==> src/rtl/mem_read_responder.sv <==
// Single-outstanding read responder bridging an AR/R handshake onto a read-only SRAM port.
// Define MEM_RESP_RAND_DELAY_EN to draw the per-read wait count from an external rand_lfsr_8_bit instead of LATENCY.
module mem_read_responder #(
  parameter int unsigned          DATA_LEN   = 32,
  parameter logic [DATA_LEN-1:0]  BASE_ADDR  = DATA_LEN'(32'h8000_0000),
  parameter int unsigned          ADDR_WIDTH = 10,
  parameter int unsigned          LATENCY    = 0
) (
  input  logic                  clk,
  input  logic                  rst_n,
  input  logic                  arvalid,
  output logic                  arready,
  input  logic [DATA_LEN-1:0]   araddr,
  output logic                  rvalid,
  input  logic                  rready,
  output logic [2:0]            rresp,
  output logic [DATA_LEN-1:0]   rdata,
  output logic                  mem_cen,
  output logic [ADDR_WIDTH-1:0] mem_a,
  input  logic [DATA_LEN-1:0]   mem_q
);

  localparam int unsigned SHIFT = $clog2(DATA_LEN / 8);

  localparam logic [2:0] S_IDLE  = 3'd0;
  localparam logic [2:0] S_WAIT  = 3'd1;
  localparam logic [2:0] S_READ  = 3'd2;
  localparam logic [2:0] S_LATCH = 3'd3;
  localparam logic [2:0] S_RESP  = 3'd4;

  localparam logic [2:0] RESP_OK  = 3'h0;
  localparam logic [2:0] RESP_ERR = 3'h2;

  logic [2:0]            state;
  logic [2:0]            state_nx;
  logic [3:0]            wcnt;
  logic [3:0]            wait_ld;
  logic [ADDR_WIDTH-1:0] idx_q;
  logic [DATA_LEN-1:0]   offset;
  logic [ADDR_WIDTH-1:0] idx_dec;
  logic                  dec_ok;
  logic                  ar_hs;
  logic                  r_hs;

`ifdef MEM_RESP_RAND_DELAY_EN
  logic [7:0] lfsr_q;

  rand_lfsr_8_bit u_lfsr (
    .clk   (clk),
    .rst_n (rst_n),
    .out   (lfsr_q)
  );

  assign wait_ld = lfsr_q[3:0];
`else
  assign wait_ld = 4'(LATENCY);
`endif

  // Address decode: below base, beyond depth or not word-aligned is an error
  assign offset  = araddr - BASE_ADDR;
  assign idx_dec = offset[SHIFT +: ADDR_WIDTH];
  assign dec_ok  = (araddr >= BASE_ADDR)
                && ((offset >> (SHIFT + ADDR_WIDTH)) == '0)
                && (araddr[SHIFT-1:0] == '0);

  assign arready = (state == S_IDLE);
  assign mem_cen = (state != S_READ);
  assign ar_hs   = arvalid && (state == S_IDLE);
  assign r_hs    = rvalid && rready && (state == S_RESP);

  always_comb begin
    state_nx = state;
    case (state)
      S_IDLE:  if (arvalid) state_nx = !dec_ok ? S_RESP : ((wait_ld == 4'd0) ? S_READ : S_WAIT);
      S_WAIT:  if (wcnt <= 4'd1) state_nx = S_READ;
      S_READ:  state_nx = S_LATCH;
      S_LATCH: state_nx = S_RESP;
      S_RESP:  if (rready) state_nx = S_IDLE;
      default: state_nx = S_IDLE;
    endcase
  end

  // Control: FSM, wait counter and the latched word index
  always_ff @(posedge clk or negedge rst_n) begin
    if (!rst_n) begin
      state <= S_IDLE;
      wcnt  <= 4'd0;
      idx_q <= '0;
    end else begin
      state <= state_nx;
      if (ar_hs) begin
        wcnt  <= wait_ld;
        idx_q <= idx_dec;
      end else if ((state == S_WAIT) && (wcnt > 4'd1)) begin
        wcnt <= wcnt - 4'd1;
      end
    end
  end

  // SRAM address only moves when entering READ, so it holds its last value otherwise
  always_ff @(posedge clk or negedge rst_n) begin
    if (!rst_n) begin
      mem_a <= '0;
    end else if (state_nx == S_READ) begin
      mem_a <= (state == S_IDLE) ? idx_dec : idx_q;
    end
  end

  // Response stage: rdata/rresp are written once per request and held through RESP
  always_ff @(posedge clk or negedge rst_n) begin
    if (!rst_n) begin
      rvalid <= 1'b0;
      rresp  <= RESP_OK;
      rdata  <= '0;
    end else if (ar_hs && !dec_ok) begin
      rvalid <= 1'b1;
      rresp  <= RESP_ERR;
      rdata  <= '0;
    end else if (state == S_LATCH) begin
      rvalid <= 1'b1;
      rresp  <= RESP_OK;
      rdata  <= mem_q;
    end else if (r_hs) begin
      rvalid <= 1'b0;
    end
  end

endmodule

==> config.mk <==
export PLATFORM = ihp-sg13g2
export DESIGN_NAME = mem_read_responder
export DESIGN_NICKNAME = d
export VERILOG_FILES = /design/src/rtl/mem_read_responder.sv
export SDC_FILE = /design/constraint.sdc
export NUM_CORES = 1
export LEC_CHECK = 0
export BUFFER_PORTS_ARGS = -buffer_cell sg13g2_buf_2
export CAP_MARGIN = 20
export CORE_UTILIZATION = 49
export CTS_CLUSTER_SIZE = 5
export DETAILED_ROUTE_END_ITERATION = 10
export PLACE_DENSITY_LB_ADDON = 0.05
export RECOVER_POWER = 50
export SYNTH_ARGS = -nofsm -noshare
export SYNTH_HDL_FRONTEND = slang
export SYNTH_SLANG_ARGS = --single-unit
==> constraint.sdc <==
create_clock -name clk -period 1.25 [get_ports clk]
set_input_delay 0.125 -clock clk [delete_from_list [all_inputs] [get_ports clk]]
set_output_delay 0.125 -clock clk [all_outputs]
set_load 0.03 [all_outputs]
==> ihp-sg13g2_excerpts/config.mk <==
# Excerpt of ihp-sg13g2/config.mk
# A value set with ?= is a default, which the design's own settings replace.
export DONT_USE_CELLS += \
sg13g2_lgcp_1 \
sg13g2_sighold \
sg13g2_slgcp_1 \
sg13g2_dfrbp_2
export IO_PLACER_V ?= Metal2
export IO_PLACER_H ?= Metal3
export CORE_MARGIN ?= 17.5
export PLACE_DENSITY ?= 0.65
export MIN_ROUTING_LAYER    ?= Metal2
export MAX_ROUTING_LAYER    ?= Metal5
==> ihp-sg13g2_excerpts/tech.lef <==
# Excerpt of ihp-sg13g2/lef/sg13g2_tech.lef
LAYER Metal1
  TYPE ROUTING ;
  DIRECTION HORIZONTAL ;
  PITCH 0.42 ;
  WIDTH 0.16 ;
END Metal1
LAYER Metal2
  TYPE ROUTING ;
  DIRECTION VERTICAL ;
  PITCH 0.48 ;
  WIDTH 0.20 ;
END Metal2
LAYER Metal3
  TYPE ROUTING ;
  DIRECTION HORIZONTAL ;
  PITCH 0.42 ;
  WIDTH 0.20 ;
END Metal3
LAYER Metal4
  TYPE ROUTING ;
  DIRECTION VERTICAL ;
  PITCH 0.48 ;
  WIDTH 0.20 ;
END Metal4
LAYER Metal5
  TYPE ROUTING ;
  DIRECTION HORIZONTAL ;
  PITCH 0.42 ;
  WIDTH 0.20 ;
END Metal5
# Excerpt of ihp-sg13g2/lef/sg13g2_stdcell.lef
SITE CoreSite
  CLASS CORE ;
  SIZE 0.48 BY 3.78 ;
END CoreSite
==> ihp-sg13g2_excerpts/setRC.tcl <==
# Excerpt of ihp-sg13g2/setRC.tcl
# Resistance in kohm and capacitance in pF, per um of wire. Final timing uses extracted values instead.
set_layer_rc -layer Metal2 -resistance 2.53519E-03 -capacitance 1.69121E-04
set_layer_rc -layer Metal3 -resistance 1.54329E-03 -capacitance 1.82832E-04
set_layer_rc -layer Metal4 -resistance 6.31424E-04 -capacitance 1.66454E-04
set_layer_rc -layer Metal5 -resistance 6.84051E-04 -capacitance 8.57431E-05
set_wire_rc -signal -resistance 2.07259E-03 -capacitance 1.73072E-04
set_wire_rc -clock -resistance 2.48603E-03 -capacitance 1.44812E-04
==> ihp-sg13g2_excerpts/cells.lib <==
/* Parts of the Liberty data used for synthesis and timing (excerpt, values as in the source).
   Cells: for some kinds of gate, the type with the most instances after synthesis of run 1. It also
   covers part of the worst setup path after layout of run 1. Some of that path's arcs have their
   delay table, in full. Further tables are examples, with their first few index points only.
   Everything else is left out. */
/* ihp-sg13g2/lib/sg13g2_stdcell_typ_1p20V_25C.lib */
library (sg13g2_stdcell_typ_1p20V_25C) {
  delay_model : table_lookup;
  capacitive_load_unit (1,pf);
  leakage_power_unit : "1pW";
  time_unit : "1ns";
  voltage_unit : "1V";
  nom_temperature : 25;
  nom_voltage : 1.2;
  operating_conditions (sg13g2_stdcell_typ_1p20V_25C) {
    process : 1;
    temperature : 25;
    voltage : 1.2;
  }
  lu_table_template (TIMING_DELAY_7x7ds1) {
    variable_1 : input_net_transition;
    variable_2 : total_output_net_capacitance;
  }
  power_lut_template (passive_POWER_7x1ds1) {
    variable_1 : input_transition_time;
  }
  cell (sg13g2_a21oi_1) {
    area : 9.072;
    cell_leakage_power : 114.477;
    pin (Y) {
      direction : "output";
      function : "!((A1*A2)+B1)";
      max_capacitance : 0.3;
    }
    pin (A1) {
      direction : "input";
      capacitance : 0.00301392;
    }
    pin (A2) {
      direction : "input";
      capacitance : 0.00304949;
    }
    pin (B1) {
      direction : "input";
      capacitance : 0.00287829;
    }
  }
  cell (sg13g2_buf_8) {
    area : 23.5872;
    pin (X) {
      direction : "output";
      function : "A";
      max_capacitance : 2.4;
      timing () {
        related_pin : "A";
        timing_sense : positive_unate;
        timing_type : combinational;
        cell_rise (TIMING_DELAY_7x7ds1) {
          index_1 ("0.0186, 0.0966, 0.174, 0.3294, 0.6408, 1.263, 2.5074");
          index_2 ("0.001, 0.1872, 0.312, 0.5184, 0.864, 1.44, 2.4");
          values ( \
            "0.0558704, 0.128711, 0.172578, 0.244419, 0.365035, 0.565099, 0.898737", \
            "0.0936785, 0.167695, 0.211413, 0.283443, 0.403843, 0.604508, 0.938082", \
            "0.118276, 0.194256, 0.23788, 0.309986, 0.430223, 0.630608, 0.964049", \
            "0.153844, 0.234287, 0.277558, 0.348997, 0.468887, 0.668695, 1.00243", \
            "0.202884, 0.292883, 0.335451, 0.406911, 0.526009, 0.725633, 1.05896", \
            "0.269509, 0.377137, 0.419155, 0.489546, 0.608051, 0.806617, 1.13888", \
            "0.359444, 0.487487, 0.536873, 0.606497, 0.725066, 0.923544, 1.25452" \
          );
        }
      }
    }
    pin (A) {
      direction : "input";
      capacitance : 0.00856578;
    }
  }
  cell (sg13g2_dfrbpq_1) {
    area : 48.9888;
    cell_leakage_power : 510.516;
    pin (Q) {
      direction : "output";
      function : "IQ";
      max_capacitance : 0.3;
      timing () {
        related_pin : "CLK";
        timing_sense : non_unate;
        timing_type : rising_edge;
        cell_fall (TIMING_DELAY_7x7ds1) {
          index_1 ("0.0186, 0.0966, 0.174, 0.3294, 0.6408, 1.263, 2.5074");
          index_2 ("0.001, 0.0234, 0.039, 0.0648, 0.108, 0.18, 0.3");
          values ( \
            "0.154285, 0.209118, 0.243731, 0.300859, 0.396453, 0.555453, 0.820278", \
            "0.191894, 0.246853, 0.281603, 0.338701, 0.434144, 0.593605, 0.857955", \
            "0.217177, 0.272107, 0.306819, 0.363899, 0.459339, 0.618299, 0.883161", \
            "0.253708, 0.308658, 0.343414, 0.400468, 0.495945, 0.654813, 0.919667", \
            "0.304544, 0.359502, 0.394272, 0.451322, 0.546755, 0.705678, 0.97054", \
            "0.373717, 0.428682, 0.463415, 0.520528, 0.615938, 0.774976, 1.03977", \
            "0.460282, 0.51517, 0.549932, 0.607023, 0.702482, 0.861511, 1.12629" \
          );
        }
      }
    }
    pin (CLK) {
      direction : "input";
      capacitance : 0.00276968;
      internal_power () {
        rise_power (passive_POWER_7x1ds1) {
          index_1 ("0.0186, 0.0966, 0.174");
          values ( \
            "0.0110468, 0.0106605, 0.0106869" \
          );
        }
      }
    }
    pin (D) {
      direction : "input";
      capacitance : 0.00141962;
    }
    pin (RESET_B) {
      direction : "input";
      capacitance : 0.00508666;
    }
    ff (IQ,IQN) {
      clear : "RESET_B'";
      clocked_on : "CLK";
      next_state : "D";
    }
  }
  cell (sg13g2_mux2_1) {
    area : 18.144;
    cell_leakage_power : 246.339;
    pin (X) {
      direction : "output";
      function : "(!S*A0)+(S*A1)";
      max_capacitance : 0.3;
    }
    pin (A0) {
      direction : "input";
      capacitance : 0.00278055;
    }
    pin (A1) {
      direction : "input";
      capacitance : 0.00288461;
    }
    pin (S) {
      direction : "input";
      capacitance : 0.00505031;
    }
  }
  cell (sg13g2_nand2_1) {
    area : 7.2576;
    cell_leakage_power : 81.2456;
    pin (Y) {
      direction : "output";
      function : "!(A*B)";
      max_capacitance : 0.3;
    }
    pin (A) {
      direction : "input";
      capacitance : 0.00288593;
    }
    pin (B) {
      direction : "input";
      capacitance : 0.00297812;
    }
  }
  cell (sg13g2_or3_1) {
    area : 12.7008;
    pin (X) {
      direction : "output";
      function : "(A+B+C)";
      max_capacitance : 0.3;
      timing () {
        related_pin : "C";
        timing_sense : positive_unate;
        timing_type : combinational;
        cell_fall (TIMING_DELAY_7x7ds1) {
          index_1 ("0.0186, 0.0966, 0.174, 0.3294, 0.6408, 1.263, 2.5074");
          index_2 ("0.001, 0.0234, 0.039, 0.0648, 0.108, 0.18, 0.3");
          values ( \
            "0.11264, 0.18736, 0.225768, 0.284654, 0.381402, 0.541525, 0.807811", \
            "0.141305, 0.216676, 0.254781, 0.314059, 0.410709, 0.570823, 0.837259", \
            "0.164365, 0.241043, 0.27962, 0.339115, 0.436031, 0.596188, 0.862563", \
            "0.199386, 0.278259, 0.316905, 0.37684, 0.474305, 0.634851, 0.901166", \
            "0.247848, 0.333104, 0.372336, 0.432446, 0.529649, 0.690653, 0.957826", \
            "0.310212, 0.407046, 0.448191, 0.509213, 0.606431, 0.766258, 1.0334", \
            "0.393843, 0.510343, 0.555991, 0.619816, 0.718433, 0.879112, 1.14576" \
          );
        }
      }
    }
    pin (A) {
      direction : "input";
      capacitance : 0.00259423;
    }
    pin (B) {
      direction : "input";
      capacitance : 0.00252763;
    }
    pin (C) {
      direction : "input";
      capacitance : 0.00240308;
    }
  }
}
Use of the excerpt's cells after synthesis of run 1.
Instances and area: nand2_1 (number 68, area of all instances 493.5 µm²); dfrbpq_1 (number 61, area of all instances 2988.3 µm²); a21oi_1 (number 34, area of all instances 308.4 µm²); mux2_1 (number 30, area of all instances 544.3 µm²); or3_1 (number 3, area of all instances 38.1 µm²); buf_8 (number 1, area of all instances 23.6 µm²); other types (20) (number 52, area of all instances 473.5 µm²); total (number 249, area of all instances 4869.8 µm²).

Worst setup path after layout of run 1, arc by arc. Extracted parasitics: loads include the wires, and delays are computed at the effective capacitance, not at the whole load.

Path type: reg2reg. Clock arrival at the launching flip-flop: 0.3266 ns.

Arcs: dfrbpq_1 (pins CLK to Q, transitions rise to fall, input wire delay 0.0000 ns, input slew 0.0302 ns, output load 0.0176 pF, arc delay 0.2004 ns, arrival at the output 0.5270 ns); or3_1 (pins C to X, transitions fall to fall, input wire delay 0.0002 ns, input slew 0.0618 ns, output load 0.0097 pF, arc delay 0.1576 ns, arrival at the output 0.6848 ns); inv_2 (pins A to Y, transitions fall to rise, input wire delay 0.0001 ns, input slew 0.0530 ns, output load 0.0153 pF, arc delay 0.0492 ns, arrival at the output 0.7340 ns); nand2_2 (pins B to Y, transitions rise to fall, input wire delay 0.0002 ns, input slew 0.0428 ns, output load 0.0104 pF, arc delay 0.0621 ns, arrival at the output 0.7964 ns); or3_1 (pins A to X, transitions fall to fall, input wire delay 0.0000 ns, input slew 0.0440 ns, output load 0.0108 pF, arc delay 0.1743 ns, arrival at the output 0.9707 ns); a21oi_2 (pins A2 to Y, transitions fall to rise, input wire delay 0.0002 ns, input slew 0.0572 ns, output load 0.0215 pF, arc delay 0.1259 ns, arrival at the output 1.0968 ns); buf_8 (pins A to X, transitions rise to rise, input wire delay 0.0004 ns, input slew 0.1126 ns, output load 0.0568 pF, arc delay 0.1206 ns, arrival at the output 1.2178 ns); mux2_1 (pins S to X, transitions rise to fall, input wire delay 0.0013 ns, input slew 0.0434 ns, output load 0.0028 pF, arc delay 0.1544 ns, arrival at the output 1.3735 ns).

Data arrival time: 1.3735 ns. Data required time: 1.4622 ns. Slack: 0.0888 ns.

==> qor.yml, run 1 <==
sta:
  fin_crit_ns: 1.161
  worstMarginPinSlew_ns: 0.2193
  drv_fanout: 1
  max_freq_mhz: 861.1
  final_max_slew_viol_count: 0
  finalHoldViolCount: 0
  setup_slack_ns: 0.08875
  fin_tns_setup_ns: 0
  setup_viol: 0
  maxSlewHeadroom_pct: 91.25
  rsz0062_at_grt: "no"
  period_share_pct: 92.90
  skew_ns: 0.004320
power:
  p_leak_uw: 0.2160
  p_per_area_nw_per_um2: 892.0
  peakVddDrop_mv: 10.05
cells_and_area:
  drive_above_1_share_pct: 26.83
  area_growth_pct: 47.99
  nets: 518
  diodes: 0
  multi_input_area_sq_um: 1742
  seq_area_sq_um: 2988
  fin_area_sq_um: 7207
  fill_cells: 441
  stdcell_count: 451
cts:
  numCtsBuffers: 17
  clock_path_buffers: 2
  cts_root_buffer: "buf_4"
  clock_latency_ns: 0.33
  path_clk_slew_ns: 0.03
  cts_tree: "built"
  htreeDepth: 4
  cts.sinks: 61
critical_path:
  path_max_fanout: 8
  r2r-end: "mem_a[6]"
  cp.required_ns: 1.46
  cp-start-kind: "register"
  r2r_slack_ns: 0.09
  cp-end-kind: "register"
  reg2reg_depth: 7
  r2r-start: "state[1]"
  criticalPathCategory: "reg -> reg"
  worst_ep_arrival_time_ns: 1.37
yosys:
  synth_warnings: 1
  yosys.cell_count.top_type: "nand2_1"
  synth-main-ff-cell: "dfrbpq_1"
  ys_ff_latch: 61
  ys_types: 26
  yosysTopAreaCellShare_pct: 61.36
  syn_area_sq_um: 4870
  synth-seq-area-share_pct: 61.36
  avgSynthCellArea_sq_um: 19.56
  synth_area_leaders: "dfrbpq_1 (61%), mux2_1 (11%), nand2_1 (10%), a21oi_1 (6.3%), buf_1 (2.1%)"
  yosys.area.top_type: "dfrbpq_1"
  netlist_instances: 249
  yosys-top-cells-count: "nand2_1 (68), dfrbpq_1 (61), a21oi_1 (34)"
grt:
  grt-ovfl-total: 0
  grt_pass1_vias: 2643
  antenna_found_initial: 0
  grt_max_degree: 17
  grt_pass1_wl_microns: 17210
  track_usage_pct: 8.670
floorplan:
  pin_count: 116
  chipWidth_microns: 134.7
  initial_core_util_pct: 49.87
  tap_cells: 0
  dieArea_sq_um: 18140
  die_y_microns: 134.7
  core_sq_um: 9765
  fp-row-count: 26
worst_hold_path:
  hold_path.class: "in -> reg"
  hold_path_end: "state[2]"
  holdPathStages: 3
  min_from: "rready"
placed_design:
  post-place-ws_ns: 0.002389
  port_buffers: 113
  gp_congestion: 0.6040
  post_dp_cell_area_sq_um: 6127
  dp.cells: 387
  place_hpwl_microns: 8163
drt:
  route.vias.total: 2367
  via_per_inst: 5.248
  top_layer_used: "Metal4"
  drc: 0
  drtPass1Iterations: 4
  drtIter0Drc: 136
  dr_wl_metal4_microns: 136
  wl_metal3_microns: 4745
  routedWlPerCell_microns: 24.38
  wirelength_microns: 10990
  wl_metal2_microns: 6112
  ant_nets: 0
status:
  violations: "fanout limit"
  status: "finished, violations left"
job:
  drv_cap: 0
-- kinds of logic after synthesis --
family	after synthesis	share of synthesized area [%]
AO/OA/AOI/OAI	40	7.749
AND/OR/NAND/NOR	97	16.02
buffers and inverters	18	2.943
flip-flops	61	61.36
XOR/XNOR	2	0.5961
multiplexers	30	11.18
other	1	0.1490
-- repair_timing --
item                       CTS  global route
setup endpoints to repair    0            10
hold endpoints to repair    41             2
resized for setup            0             3
setup buffers                0             1
hold buffers                41             2
-- critical path, cell delays in order (launching register included) --
cell      delay, ns
dfrbpq_1       0.20
or3_1          0.16
inv_2          0.05
nand2_2        0.06
or3_1          0.17
a21oi_2        0.13
buf_8          0.12
mux2_1         0.15
-- placed cells by master (no fill, tap or decap), types with 2 or more instances in the layout --
master,n
a21o_1,2
nor2_1,4
nand2_1,68
dfrbpq_1,61
or3_1,3
nand2b_1,3
dlygate4sd3_1,43
buf_8,19
a21oi_1,34
nor4_1,7
buf_1,54
nor2b_1,2
tielo,2
o21ai_1,2
mux2_1,30
buf_2,96
and2_1,3
inv_1,5
-- metal layers --
| metal | up-vias | global-route usage [%] |
|---|---|---|
| Metal4 | 0 | 0 |
| Metal1 | 1297 | - |
| Metal3 | 30 | 13.21 |
| Metal5 | - | 0 |
| Metal2 | 1040 | 22.57 |
-- stage by stage --
step | power, uW | hold WS [ns] | utilization [%]
3_3_place_gp | 4853 | 0.2607 | 62.75
4_1_cts | 6462 | 0.0001329 | 73.78
2_1_floorplan | 4340 | 0.2046 | -
3_5_place_dp | 4879 | 0.2749 | 62.75
6_report | 6429 | 0.05577 | 73.80
5_1_grt | 6725 | 0.05806 | 73.80
-- registers in the layout, indices dropped and copies added (netlist names) --
name    cells
rresp       1
wcnt        4
state       3
rdata      32
mem_a      10
rvalid      1
idx_q      10
-- where the power goes --
part | switching [uW] | total (uW) | internal, uW
clock | 538 | 1510 | 969
combinational | 754 | 1620 | 869
sequential | 126 | 3300 | 3170
total | 1420 | 6430 | 5010
-- worst max-delay path by stage --
stage,from,to,depth (start not counted)
finish,state[1],mem_a[6],7
global route,state[0],mem_a[9],7
CTS,state[1],mem_a[8],7
detailed placement,araddr[1],mem_a[0],7
global placement,araddr[1],mem_a[5],7
floorplan,state[0],mem_a[0],7
-- cell type report --
type                            instances  area share [%]
Clock buffer                           17           5.438
Clock inverter                          3          0.2266
Multi-Input combinational cell        169           24.17
Inverter                                3          0.2518
Tie cell                                2          0.2014
Timing Repair Buffer                  196           28.25
Sequential cell                        61           41.47
(Power assumes the default switching activity.)
==> run 2: changes to the inputs <==
--- a/config.mk
+++ b/config.mk
@@ -10,7 +10,8 @@
 export CORE_UTILIZATION = 49
 export CTS_CLUSTER_SIZE = 5
 export DETAILED_ROUTE_END_ITERATION = 10
-export PLACE_DENSITY_LB_ADDON = 0.05
+export GPL_ROUTABILITY_DRIVEN = 1
+export PLACE_DENSITY = 0.92
 export RECOVER_POWER = 50
 export SYNTH_ARGS = -nofsm -noshare
 export SYNTH_HDL_FRONTEND = slang
==> qor.yml, run 2 (synthesis results as in run 1) <==
floorplan:
  chipWidth_microns: 134.7
  dieArea_sq_um: 18140
  initial_core_util_pct: 49.87
  tap_cells: 0
  pin_count: 116
  fp-row-count: 26
  core_sq_um: 9765
  die_y_microns: 134.7
placed_design:
  post-place-ws_ns: 0.03518
  place_hpwl_microns: 8655
  port_buffers: 113
  gp_congestion: 0.5968
cts:
  cts.sinks: 61
  path_clk_slew_ns: 0.03
  clock_latency_ns: 0.33
  htreeDepth: 4
  numCtsBuffers: 17
  cts_tree: "built"
  cts_root_buffer: "buf_4"
  clock_path_buffers: 2
sta:
  drv_fanout: 1
  maxSlewHeadroom_pct: 90.26
  max_freq_mhz: 832.9
  finalHoldViolCount: 0
  setup_slack_ns: 0.04939
  skew_ns: 0.003799
  fin_tns_setup_ns: 0
  worstMarginPinSlew_ns: 0.2441
  setup_viol: 0
  period_share_pct: 96.05
  final_max_slew_viol_count: 0
  hold_ws_ns: 0.06181
  rsz0062_at_grt: "yes"
  fin_crit_ns: 1.201
power:
  p_leak_uw: 0.2228
  peakVddDrop_mv: 9.254
  p_per_area_nw_per_um2: 909.1
grt:
  track_usage_pct: 10.66
  grt_pass1_vias: 2750
  antenna_found_initial: 0
  grt_max_degree: 17
  grt_pass1_wl_microns: 20550
  grt-ovfl-total: 0
critical_path:
  worst_ep_arrival_time_ns: 1.40
  path_max_fanout: 8
  cp.required_ns: 1.45
  r2r_slack_ns: 0.05
  criticalPathCategory: "reg -> reg"
  cp-end-kind: "register"
  cp-start-kind: "register"
status:
  violations: "fanout limit"
  status: "finished, violations left"
drt:
  drc: 0
  wl_metal2_microns: 7441
  dr_wl_metal4_microns: 1090
  wl_metal3_microns: 5482
  top_layer_used: "Metal5"
  via_per_inst: 5.980
  drtIter0Drc: 212
  drtPass1Iterations: 4
  routedWlPerCell_microns: 31.36
  ant_nets: 0
  wirelength_microns: 14020
  route.vias.total: 2673
cells_and_area:
  top_regs: "rdata: 32 flops, idx_q: 10 flops, mem_a: 10 flops"
  diodes: 0
  final_util_pct: 74.10
  drive_above_1_share_pct: 28.86
  area_growth_pct: 48.58
  final_cell_mix: "buf_2 (97), nand2_1 (67), dfrbpq_1 (61), buf_1 (46), dlygate4sd3_1 (43)"
  nets: 514
  top_register: "rdata"
  largest_reg_flops: 32
  final_common_cell: "buf_2"
worst_hold_path:
  hold_path.class: "in -> reg"
job:
  drv_cap: 0
run 2: repair_timing:
action / in CTS / in global routing
hold buffers: 41 / 2
resized for setup: 0 / 8
setup buffers: 0 / 2
endpoints found under the setup margin: 0 / 40
hold endpoints to repair: 41 / 2
run 2: power breakdown:
part           internal, uW  switching [uW]  total [uW]
Combinational           871             840        1710
Clock                   970             571        1540
Sequential             3170             154        3330
Total                  5010            1560        6580
run 2: layout make-up:
type	instances	area (sq um)
clock buffers	17	391.9
clock inverters	3	16.33
fillers	406	2529
inverters	3	18.14
multi-input cells	169	1767
flip-flops and latches	61	2988
tie cells	2	14.52
repair buffers	192	2039
run 2: stage by stage:
stage / power (uW) / instances / cell area [sq um]
6_report: 6578 / 447 / 7236
5_1_grt: 6827 / 447 / 7236
4_1_cts: 6499 / 443 / 7203
3_5_place_dp: 4884 / 382 / 6125
3_3_place_gp: 4835 / 382 / 6125
2_1_floorplan: 4340 / 250 / 4877
run 2: critical path, cell delays in order (launching register included):
cell	delay [ns]
dfrbpq_1	0.20
or3_1	0.17
inv_2	0.05
nand2_2	0.07
or3_1	0.18
a21oi_2	0.11
buf_8	0.11
mux2_1	0.18
run 2: final timing paths:
check	endpoint	from	cells after the start
max in group asynchronous	mem_a[1]	rst_n	3
min in group asynchronous	rdata[20]	rst_n	1
worst min-delay path	state[2]	rready	3
worst max-delay path	mem_a[9]	state[1]	7
worst max register to register	mem_a[9]	state[1]	7
worst min register to register	wcnt[3]	wcnt[3]	2
run 2: routing by layer:
metal | track usage, % | vias to the layer above
Metal5 | 0 | -
Metal4 | 0.9122 | 2
Metal3 | 14.82 | 144
Metal2 | 28.69 | 1240
Metal1 | - | 1287
